[config.mk]
export PLATFORM = asap7
export DESIGN_NAME = deserializer
export DESIGN_NICKNAME = d
export VERILOG_FILES = /design/src/rtl/deserializer.sv
export SDC_FILE = /design/constraint.sdc
export NUM_CORES = 1
export LEC_CHECK = 0
export ABC_AREA = 0
export BUFFER_PORTS_ARGS = -buffer_cell BUFx4_ASAP7_75t_R
export CAP_MARGIN = 40
export CORE_AREA = 1 1 10 10.2
export CORNER = BC
export DETAILED_ROUTE_END_ITERATION = 10
export DIE_AREA = 0 0 11 11.2
export HOLD_SLACK_MARGIN = 2.0
export PLACE_DENSITY = 0.75
export SYNTH_ARGS = -nofsm -noshare
export SYNTH_HDL_FRONTEND = slang
export SYNTH_SLANG_ARGS = --single-unit
[constraint.sdc]
# times in ps, capacitances in fF
create_clock -name clk_i -period 179 [get_ports clk_i]
set_clock_uncertainty 10 [all_clocks]
set_input_delay 17.9 -clock clk_i [delete_from_list [all_inputs] [get_ports clk_i]]
set_output_delay 17.9 -clock clk_i [all_outputs]
set_load 5 [all_outputs]
[src/rtl/deserializer.sv]
// Burst-aware serial-to-parallel converter: rebuilds left-aligned words from MSB-first serial bursts.
// Emits one registered word + length per burst; bursts shorter than MIN_LEN raise an error strobe instead.
module deserializer #(
  parameter int WIDTH   = 16,
  parameter int MOD_W   = $clog2(WIDTH),
  parameter int MIN_LEN = 3
) (
  input  logic             clk_i,
  input  logic             srst_i,
  input  logic             ser_data_i,
  input  logic             ser_data_val_i,
  output logic [WIDTH-1:0] deser_data_o,
  output logic [MOD_W-1:0] deser_data_mod_o,
  output logic             deser_data_val_o,
  output logic             deser_err_o,
  output logic             busy_o
);

  localparam int CNT_W = $clog2(WIDTH + 1);
  localparam logic [CNT_W-1:0] LAST_CNT = CNT_W'(WIDTH - 1);
  localparam logic [CNT_W-1:0] MIN_CNT  = CNT_W'(MIN_LEN);

  typedef enum logic {IDLE, COLLECT} state_t;

  state_t             state;
  logic [CNT_W-1:0]   cnt;
  logic [WIDTH-1:0]   sr;
  logic [WIDTH-1:0]   sr_ins;
  logic [MOD_W-1:0]   bit_idx;

  // Shift register with the current bit dropped into its slot, counted down from the MSB.
  always_comb begin
    // NOTE: assign every always_comb output a default first so no path leaves it unassigned (latch).
    sr_ins  = sr;
    bit_idx = MOD_W'(WIDTH - 1) - cnt[MOD_W-1:0];
    sr_ins[bit_idx] = ser_data_i;
  end

  // NOTE: sequential state uses non-blocking assignments so every register samples pre-edge values.
  always_ff @(posedge clk_i) begin
    if (srst_i) begin
      state            <= IDLE;
      cnt              <= '0;
      sr               <= '0;
      deser_data_o     <= '0;
      deser_data_mod_o <= '0;
      deser_data_val_o <= 1'b0;
      deser_err_o      <= 1'b0;
      busy_o           <= 1'b0;
    end else begin
      deser_data_val_o <= 1'b0;
      deser_err_o      <= 1'b0;
      case (state)
        IDLE: begin
          if (ser_data_val_i) begin
            sr     <= {ser_data_i, {(WIDTH-1){1'b0}}};
            cnt    <= CNT_W'(1);
            state  <= COLLECT;
            busy_o <= 1'b1;
          end
        end
        COLLECT: begin
          if (ser_data_val_i) begin
            if (cnt == LAST_CNT) begin
              // Full word: emit with the final bit included; a new burst may start next cycle.
              deser_data_o     <= sr_ins;
              deser_data_mod_o <= '0;
              deser_data_val_o <= 1'b1;
              sr               <= '0;
              cnt              <= '0;
              state            <= IDLE;
              busy_o           <= 1'b0;
            end else begin
              sr  <= sr_ins;
              cnt <= cnt + 1'b1;
            end
          end else begin
            if (cnt >= MIN_CNT) begin
              deser_data_o     <= sr;
              deser_data_mod_o <= cnt[MOD_W-1:0];
              deser_data_val_o <= 1'b1;
            end else begin
              deser_err_o <= 1'b1;
            end
            sr     <= '0;
            cnt    <= '0;
            state  <= IDLE;
            busy_o <= 1'b0;
          end
        end
        default: begin
          state  <= IDLE;
          cnt    <= '0;
          busy_o <= 1'b0;
        end
      endcase
    end
  end

endmodule

==> results of run 1 <==
==> power breakdown <==
part	switching [W]	internal, W	total (W)
clock	0.000136	0.0000948	0.000231
combinational	0.0000769	0.0000547	0.000132
sequential	0.00000304	0.000383	0.000386
total	0.000216	0.000532	0.000749
==> worst max-delay path, stage by stage (launching register included) <==
cell,delay (ps)
DFFHQNx1,47
BUFx3,20
OR2x2,16
AND4x2,33
BUFx6f,19
OA31x2,20
OA21x2,15
==> timing repair <==
action,CTS,global route
cloned,4,0
setup buffers,6,0
pin swaps,6,12
hold endpoints to repair,1,0
hold buffers,2,0
gates resized for setup,16,6
endpoints found under the setup margin,39,38
==> Yosys cell counts, drive strengths merged <==
| cell type | n |
|---|---|
| AOI22 | 2 |
| AND3 | 30 |
| AND5 | 6 |
| AO221 | 2 |
| DFFHQN | 45 |
| NAND2 | 4 |
| AO32 | 2 |
| BUF | 38 |
| OA21 | 26 |
| OR4 | 20 |
| AND4 | 9 |
| OA31 | 12 |
| OR5 | 8 |
| INV | 49 |
| NOR2 | 13 |
| AO22 | 2 |
| OR2 | 6 |
| AO21 | 16 |
| AND2 | 9 |
| AOI221 | 6 |
| OAI21 | 3 |
| AOI211 | 4 |
| AO31 | 6 |
| OR3 | 6 |
| OA211 | 18 |
==> cell families after synthesis <==
logic type | after synthesis
AOI/OAI and AO/OA | 99
DFF | 45
and+or+nand+nor | 111
buffers and inverters | 87
==> flip-flops by register name (all words and copies together), names as in the netlist <==
signal,count
state,1
cnt,5
deser_data_val_o,1
deser_data_mod_o,4
deser_err_o,1
busy_o,1
sr,16
deser_data_o,16
==> layout make-up <==
| class | instances | area [µm²] | share of cell area (%) |
|---|---|---|---|
| clock inverter | 1 | 0.1021 | 0.1973 |
| multi-input combinational | 211 | 24.74 | 47.84 |
| timing repair buffer | 86 | 8.923 | 17.25 |
| inverter | 49 | 2.187 | 4.229 |
| sequential | 45 | 13.12 | 25.37 |
| clock buffer | 7 | 0.7144 | 1.381 |
| tap | 66 | 1.925 | 3.721 |
==> through the flow <==
stage	utilization [%]	cell area (µm²)	std cells	hold slack, ps
2_1_floorplan	-	42.79	342	37.12
3_3_place_gp	61.61	49.21	445	30.97
3_5_place_dp	61.61	49.21	445	30.86
4_1_cts	64.51	51.53	465	7.479
5_1_grt	64.75	51.72	465	7.546
6_report	64.75	51.72	465	6.644
==> metal layers <==
layer	vias to the layer above	track usage, %
M2	1888	22.97
M3	277	19.55
M5	0	2.404
M6	0	0
M1	1352	-
M4	33	1.818
M7	-	0
==> worst paths after layout <==
kind                                   to  depth (start not counted)
max          deser_data_o[3]$_SDFFE_PP0P_                          6
min          deser_data_o[2]$_SDFFE_PP0P_                          3
max reg2reg  deser_data_o[3]$_SDFFE_PP0P_                          6
min reg2reg  deser_data_o[0]$_SDFFE_PP0P_                          2
==> impl_results.md, run 1 <==
- Global route overflow: 0
- Final setup fails: 27
- Die height: 11.20 µm
- DIE WIDTH: 11 µm
- Pre-CTS WS: -12.21 ps
- Ports: 27
- M3 Wirelength: 472 µm
- Max Used Layer: M5
- CTS Buf Count: 5
- CP endpoint kind: register
- Clock sink count: 45
- Pwr Density: 14470 nW/µm²
- Main combinational cell family by area after synthesis: compound AO/OA/AOI/OAI gates
- Max IR drop VDD: 0.003857 V
- Antenna Nets Post-Route: 0
- Core area: 79.87 µm²
- I/O Buffers: 26
- Fillers: 388
- Failing checks: negative setup slack
- Simple logic cell fraction of the synthesized area: 24.86%
- Total power: 0.0007486 W
- Cells taking the most area after synthesis: DFFHQNx1 31%, OA21x2 6.3%, AND3x1 6.2%
- Gr usage total: 9.666%
- DR WL M4: 100 µm
- Relative slew slack: 78.27%
- RR Startpoint: cnt[1]$_SDFFE_PP0P_
- Fmax: 5.290 GHz
- Synthesized Nets: 346
- Crit-path max FO: 6
- RSZ-0062 raised after global routing: yes
- Rows: 33
- Share of post-route cells with drive strength above 1: 45.86%
- Yosys Warn Count: 1
- Crit path required time: 203 ps
- Reg2Reg Setup Slack: -10 ps
- Area grow syn2layout: 21.81%
- Initial Util: 53.16%
- Flops & latches, synth: 45
- Worst-Skew Late Latency: 42 ps
- Synthesized area: 42.46 µm²
- DRT Pass-1 Iters: 4
- Antenna Cells: 0
- Compound-Gate Fraction of Synth Area: 31.87%
- Syn_area_per_cell: 0.1241 µm²
- Aggregate negative setup slack: -138.1 ps
- Clk root buf: BUFx2
- DR vias: 3550
- Top cell type's share of synthesized area: 30.91%
- Final worst slack: -10.04 ps
- CP Launch Type: register
- Detailed Route Iter0 Violations: 136
- Fin. Hold Viols: 0
- Post-synthesis adder-cell area fraction: 0%
- Wire length of the first global-routing pass: 1.548 mm
- Synth cell types: 28
- Vias/cell: 7.634
- Vias in the first global route: 3168
- Biggest area consumer among synthesized cells: DFFHQNx1
- Critical Path AT: 213 ps
- H-tree depth: 2
- Status: finished, violations left
- Final #Nets: 402
- Most frequent cells in the layout: 46 x INVx1, 45 x DFFHQNx1, 40 x BUFx3, 29 x AND3x1
- RePlAce Congestion: 0.5706
- Lkg Pwr: 36.43 nW
- Post-synthesis xor/xnor area fraction: 0%
- Worst-Margin Slew: 69.53 ps
- Clock Path Buffers: 2
- DRT Wirelength: 955 µm
- Setup CP Type: register to register
- Commonest non-fill, non-tap cell in the layout: INVx1
- Final slew viol count: 0
- Final HPWL DP: 638.6 µm
- Hold Crit Class: input port to register
- Worst Setup SP: cnt[1]$_SDFFE_PP0P_
- Die ar.: 123.2 µm²
- Crit path time final: 189.0 ps
- Max Cap Viol: 0
- # DRC: 0
- M2 wire length: 356 µm
- Clock transition at the registers of the reported paths: 34 ps
- Sequential-to-total area share from yosys stat: 30.91%
- Drt wl/cell: 2.054 µm
- Pin count of the biggest net entering global routing: 34
- Period utilisation layout: 105.6%
- Syn Inst Count: 342
- TritonCTS clock tree: built
- Origin of the worst min-delay path: srst_i
Power figures use the tool's default switching activity.
==> run 2: changes to the inputs <==
==> constraint.sdc (replaced) <==
# times in ps, capacitances in fF
create_clock -name clk_i -period 150 [get_ports clk_i]
set_clock_uncertainty 10 [all_clocks]
set_input_delay 15 -clock clk_i [delete_from_list [all_inputs] [get_ports clk_i]]
set_output_delay 15 -clock clk_i [all_outputs]
set_load 5 [all_outputs]
==> run 2 against run 1 <==
  * The run still ends with negative setup slack unresolved
  * Setup slack got worse by 25 ps
  * Sequential share of layout area is 0.76 points lower
  * Sequential power grew 19%
  * Design area is 3.1% higher
  * Critical endpoint unchanged
  * Largest power group unchanged
==> impl_results.md, run 2 (synthesis gave the netlist of run 1 again) <==
- Global route overflow: 0 (unchanged)
- Antenna Nets Post-Route: 0 (unchanged)
- Status: finished, violations left
- Origin of the worst min-delay path: srst_i
- Clk root buf: BUFx2
- Vias/cell: 7.683 (+0.63%)
- Fin cells: 473 (+1.7%)
- DR vias: 3634 (+2.4%)
- Final slew viol count: 0 (unchanged)
- Delay-heaviest family, CP: simple AND/OR/NAND/NOR gates
- Worst-Margin Slew: 54.38 ps (-15.15 ps)
- WHS Path Cells: 4 (+1)
- Crit path time final: 184.9 ps (-4.173 ps)
- Crit-path max FO: 6 (unchanged)
- Clock Path Buffers: 2 (unchanged)
- RSZ-0062 raised after global routing: yes
- Final #Nets: 411 (+2.2%)
- Pre-CTS WS: -42.59 ps (-30.38 ps)
- M3 Wirelength: 509 µm (+7.8%)
- Setup CP Type: register to register
- DRT Pass-1 Iters: 4 (unchanged)
- Gr usage total: 10.04% (+0.38 points)
- Pwr Density: 16530 nW/µm² (+14%)
- DIE WIDTH: 11 µm (unchanged)
- Final worst slack: -34.86 ps (-24.83 ps)
- Utilization after layout: 66.74% (+2.0 points)
- I/O Buffers: 26 (unchanged)
- Top flop regs: deser_data_o x16, sr x16, cnt x5
- Design Area, Final: 53.30 µm² (+3.1%)
- Rows: 33 (unchanged)
- Vias in the first global route: 3276 (+3.4%)
- Pin count of the biggest net entering global routing: 23 (-32%)
- RePlAce Congestion: 0.5578 (-2.2%)
- TritonCTS clock tree: built
- Crit-path max cell delay: 46 ps (about the same)
- Worst-Skew Late Latency: 42 ps (about the same)
- Critical Path AT: 209 ps (-4 ps)
- Fmax: 5.409 GHz (+2.3%)
- Max IR drop VDD: 0.004738 V (+23%)
- Lkg Pwr: 39.24 nW (+7.7%)
- Period utilisation layout: 123.2% (+18 points)
- Crit path required time: 174 ps (-29 ps)
- Fillers: 397 (+2.3%)
- Final HPWL DP: 680.9 µm (+6.6%)
- CTS Buf Count: 5 (unchanged)
- Count of cells along the worst register-to-register path: 6 (unchanged)
- Share of post-route cells with drive strength above 1: 47.42% (+1.6 points)
- Core area: 79.87 µm² (unchanged)
- Relative slew slack: 83.01% (+4.7 points)
- CP endpoint kind: register
- M2 wire length: 378 µm (+6.2%)
- Detailed Route Iter0 Violations: 113 (-17%)
- DR WL M4: 104 µm (+4.0%)
- Slowest CP cell: DFFHQNx1
- Max Cap Viol: 0 (unchanged)
- Die height: 11.20 µm (unchanged)
- Most frequent cells in the layout: 45 x INVx1, 45 x DFFHQNx1, 38 x BUFx3, 29 x AND3x1
- Placed Area: 49.53 µm² (+0.65%)
- Most used cell, CP: BUFx6f
- Wire length of the first global-routing pass: 1.610 mm (+4.0%)
- Die ar.: 123.2 µm² (unchanged)
- Failing checks: negative setup slack
- Drt wl/cell: 2.142 µm (+4.3%)
- Reg2Reg Setup Slack: -35 ps (-25 ps)
- RR Startpoint: cnt[0]$_SDFFE_PP0P_
- Fin. Hold Viols: 0 (unchanged)
- Area grow syn2layout: 25.55%
- DRT Wirelength: 1.013 mm (+6.1%)
- Ports: 27 (unchanged)
- Initial Util: 53.16% (unchanged)
- Critical Path, Cell by Cell: BUFx6f, OR2x2, AND4x2, BUFx6f, OA31x2, OA21x2
- Sum of buffers and inverters on the critical path: 2 (unchanged)
- H-tree depth: 2 (unchanged)
- Clock sink count: 45 (unchanged)
- WHS Endpoint: deser_data_o[2]$_SDFFE_PP0P_
- Worst r2r dst: deser_data_o[3]$_SDFFE_PP0P_
- Antenna Cells: 0 (unchanged)
- CP Launch Type: register
- # DRC: 0 (unchanged)
- Final setup fails: 42 (+56%)
- Clock transition at the registers of the reported paths: 34 ps (about the same)
- Hold Crit Class: input port to register
- Cells after DPL: 449 (+0.90%)
-- run 2: cell types whose count changed in the layout (fill, tap and decap cells not counted), sizes merged --
| cell | before | now |
|---|---|---|
| BUF | 93 | 101 |
-- run 2: timing repair --
| item | in CTS | in global routing |
|---|---|---|
| setup endpoints to repair | 42 | 43 |
| gates resized for setup | 28 | 5 |
| endpoints found under the hold margin | 6 | 0 |
| pin swaps | 13 | 13 |
| gates cloned | 2 | 0 |
| hold buffers | 3 | 0 |
| setup buffers | 13 | 0 |
-- run 2: layout make-up --
class	count	area [µm²]	area share, %
repair buffers	95	10.45	19.61
well taps	66	1.925	3.611
multi-input cells	211	24.92	46.75
inverters	49	2.216	4.158
flip-flops and latches	45	13.12	24.62
clock inverters	1	0.07290	0.1368
clock buffers	6	0.5978	1.121
-- run 2: stage by stage --
step / setup TNS [ps] / power, W / hold WS (ps)
floorplan: -1701 / 0.0005919 / 37.12
finish: -1210 / 0.0008814 / 1.459
CTS: -1141 / 0.0008748 / 2.553
detailed placement: -1404 / 0.0006267 / 37.66
global route: -1265 / 0.0008969 / 2.106
global placement: -1351 / 0.0006254 / 37.48
-- run 2: metal layers --
layer  global-route usage [%]  share of wire (%)
M7                          0                  0
M6                          0                  0
M5                      1.580                2.0
M4                      2.403                 10
M3                      21.36                 50
M2                      22.97                 37
-- run 2: worst max-delay path by stage --
stage / depth (start not counted) / start / slack [ps] / endpoint
final: 6 / cnt[0]$_SDFFE_PP0P_ / -35 / deser_data_o[3]$_SDFFE_PP0P_
after global routing: 6 / cnt[0]$_SDFFE_PP0P_ / -36 / deser_data_o[3]$_SDFFE_PP0P_
after CTS: 5 / cnt[1]$_SDFFE_PP0P_ / -33 / deser_data_o[8]$_SDFFE_PP0P_
after detailed placement: 4 / cnt[0]$_SDFFE_PP0P_ / -43 / sr[2]$_SDFFE_PP0P_
after global placement: 4 / cnt[0]$_SDFFE_PP0P_ / -40 / sr[10]$_SDFFE_PP0P_
after floorplan: 6 / cnt[1]$_SDFFE_PP0P_ / -51 / deser_data_val_o$_SDFF_PP0_
-- run 2: worst register-to-register path: cells and delay by family (launching register included) --
| kind | cells | stage delay, ps |
|---|---|---|
| AOI/OAI and AO/OA | 2 | 35 |
| and+or+nand+nor | 2 | 51 |
| buffers and inverters | 2 | 37 |
| DFF | 1 | 46 |
-- run 2: where the power goes --
| group | internal (W) | switching [W] |
|---|---|---|
| clock network | 0.0000950 | 0.000157 |
| logic | 0.0000738 | 0.0000953 |
| registers | 0.000457 | 0.00000348 |
| total | 0.000626 | 0.000256 |
==> run 3: changes to the inputs <==
--- a/config.mk
+++ b/config.mk
@@ -7,13 +7,12 @@
 export LEC_CHECK = 0
 export ABC_AREA = 0
 export BUFFER_PORTS_ARGS = -buffer_cell BUFx4_ASAP7_75t_R
-export CAP_MARGIN = 40
 export CORE_AREA = 1 1 10 10.2
 export CORNER = BC
 export DETAILED_ROUTE_END_ITERATION = 10
 export DIE_AREA = 0 0 11 11.2
 export HOLD_SLACK_MARGIN = 2.0
-export PLACE_DENSITY = 0.75
+export PLACE_DENSITY = 0.77
 export SYNTH_ARGS = -nofsm -noshare
 export SYNTH_HDL_FRONTEND = slang
 export SYNTH_SLANG_ARGS = --single-unit
==> run 3 against run 2 <==
  * The run still ends with negative setup slack unresolved
  * Sequential cell count unchanged
  * Highest routed layer unchanged
  * Die area unchanged
  * Sequential share of layout area about the same
  * Critical path depth unchanged
==> impl_results.md, run 3 (synthesis gave the netlist of run 1 again) <==
- Setup CP Type: register to register
- Wire length of the first global-routing pass: 1.582 mm (-1.7%)
- Period utilisation layout: 123.7% (+0.43 points)
- RePlAce Congestion: 0.5803 (+4.0%)
- Core area: 79.87 µm² (unchanged)
- H-tree depth: 2 (unchanged)
- Most frequent cells in the layout: 47 x BUFx3, 46 x INVx1, 45 x DFFHQNx1, 30 x AND3x1
- CP endpoint kind: register
- Vias in the first global route: 3274 (-0.061%)
- DR vias: 3644 (+0.28%)
- Lkg Pwr: 38.30 nW (-2.4%)
- Vias/cell: 7.623 (-0.77%)
- Clock sink count: 45 (unchanged)
- Fin cells: 478 (+1.1%)
- Fillers: 382 (-3.8%)
- Commonest non-fill, non-tap cell in the layout: BUFx3
- Top flop regs: deser_data_o x16, sr x16, cnt x5
- Utilization after layout: 66.85% (+0.11 points)
- Share of post-route cells with drive strength above 1: 47.09% (-0.33 points)
- Count of cells along the worst register-to-register path: 6 (unchanged)
- Status: finished, violations left
- Final slew viol count: 0 (unchanged)
- Cells after DPL: 454 (+1.1%)
- Antenna Nets Post-Route: 0 (unchanged)
- Worst-Margin Slew: 52.15 ps (-2.225 ps)
- Ports: 27 (unchanged)
- Initial Util: 53.16% (unchanged)
- RR Startpoint: cnt[1]$_SDFFE_PP0P_
- Crit-path max FO: 6 (unchanged)
- Crit path required time: 174 ps (about the same)
- Clock transition at the registers of the reported paths: 37 ps (+3 ps)
- Detailed Route Iter0 Violations: 108 (-4.4%)
- Hold Crit Class: input port to register
- Reg2Reg Setup Slack: -36 ps (about the same)
- Pwr Density: 18480 nW/µm² (+12%)
- Final setup fails: 43 (+2.4%)
- Relative slew slack: 83.70% (+0.70 points)
- RSZ-0062 raised after global routing: yes
- WHS Path Cells: 4 (unchanged)
- TritonCTS clock tree: built
- DRT Pass-1 Iters: 4 (unchanged)
- Final HPWL DP: 656.4 µm (-3.6%)
- Rows: 33 (unchanged)
- Antenna Cells: 0 (unchanged)
- Global route overflow: 0 (unchanged)
- Die height: 11.20 µm (unchanged)
- DRT Wirelength: 979 µm (-3.4%)
- Crit path time final: 185.5 ps (+0.6443 ps)
- Drt wl/cell: 2.048 µm (-4.4%)
- Crit-path max cell delay: 44 ps (-2 ps)
- CTS Buf Count: 5 (unchanged)
- DIE WIDTH: 11 µm (unchanged)
- Area grow syn2layout: 25.76%
- Worst-Skew Late Latency: 42 ps (about the same)
- Aggregate negative setup slack: -1191 ps (+18.66 ps)
- CP Launch Type: register
- Clock Path Buffers: 2 (unchanged)
- I/O Buffers: 26 (unchanged)
- Worst r2r dst: deser_data_o[3]$_SDFFE_PP0P_
- Max IR drop VDD: 0.006193 V (+31%)
- Origin of the worst min-delay path: srst_i
- Final worst slack: -35.51 ps (-0.6443 ps)
- Slowest CP cell: DFFHQNx1
- Failing checks: negative setup slack
- Gr usage total: 9.912% (-0.13 points)
- Critical Path AT: 209 ps (about the same)
- Die ar.: 123.2 µm² (unchanged)
- Fin. Hold Viols: 0 (unchanged)
- Pin count of the biggest net entering global routing: 27 (+17%)
- # DRC: 0 (unchanged)
- Critical Path, Cell by Cell: BUFx3, OR2x2, AND4x2, BUFx6f, OA31x2, OA21x2
- Max Cap Viol: 0 (unchanged)
- Worst Setup SP: cnt[1]$_SDFFE_PP0P_
- WHS Endpoint: deser_data_o[2]$_SDFFE_PP0P_
- Fmax: 5.391 GHz (-0.35%)
- Final #Nets: 415 (+0.97%)
- Clk root buf: BUFx2
## run 3: cell count changes in the layout (fill, tap and decap cells not counted), sizes merged
cell / change
INV: +1
BUF: +4
## run 3: through the flow
step | cell area (µm²) | power, W | hold slack (ps) | worst slack, ps
2_1_floorplan | 43.14 | 0.0005919 | 37.12 | -50.82
3_3_place_gp | 49.97 | 0.0006312 | 38.46 | -38.96
3_5_place_dp | 49.97 | 0.0006325 | 38.79 | -38.96
4_1_cts | 52.87 | 0.0009848 | 3.446 | -34.22
5_1_grt | 53.39 | 0.001008 | 3.773 | -38.42
6_report | 53.39 | 0.0009868 | 4.452 | -35.51
## run 3: layer usage
| layer | up-vias | track usage, % | wire, µm |
|---|---|---|---|
| M1 | 1378 | - | - |
| M2 | 1957 | 23.37 | 357 |
| M3 | 278 | 19.98 | 490 |
| M4 | 31 | 2.208 | 109 |
| M5 | 0 | 2.404 | 22 |
| M6 | 0 | 0 | 0 |
| M7 | - | 0 | 0 |
## run 3: worst max path at each step
| stage | endpoint | slack [ps] | depth (start not counted) |
|---|---|---|---|
| after floorplan | deser_data_val_o$_SDFF_PP0_ | -51 | 6 |
| after global placement | sr[6]$_SDFFE_PP0P_ | -39 | 4 |
| after detailed placement | sr[4]$_SDFFE_PP0P_ | -39 | 4 |
| after CTS | deser_data_o[12]$_SDFFE_PP0P_ | -34 | 6 |
| after global routing | deser_data_o[3]$_SDFFE_PP0P_ | -38 | 6 |
| final | deser_data_o[3]$_SDFFE_PP0P_ | -36 | 6 |
## run 3: power breakdown
part / total (W) / internal (W) / switching [W]
logic: 0.000172 / 0.0000753 / 0.0000963
clock network: 0.000355 / 0.000187 / 0.000168
registers: 0.000460 / 0.000457 / 0.00000324
## run 3: final cells by class
type                            instances  area (µm²)  share of cell area, %
Multi-Input combinational cell        211       24.67                  46.20
Sequential cell                        45       13.12                  24.58
Timing Repair Buffer                   98       10.19                  19.09
Inverter                               49       2.245                  4.205
Tap cell                               66       1.925                  3.605
Clock buffer                            7       1.035                  1.939
Clock inverter                          1      0.1166                 0.2185
Timing Repair inverter                  1     0.08748                 0.1638
## run 3: worst max-delay path: cells and delay by family (launching register included)
family / cells / cell delay, ps
AO/OA/AOI/OAI: 2 / 35
AND/OR/NAND/NOR: 2 / 50
buffers and inverters: 2 / 38
flip-flops: 1 / 44
## run 3: what timing repair did
item / 4_1_cts / 5_1_grt
cloned: 5 / 0
setup endpoints to repair: 43 / 48
setup buffers: 4 / 6
endpoints found under the hold margin: 4 / 0
gates resized for setup: 24 / 3
hold buffers: 2 / 0
pin swaps: 12 / 5
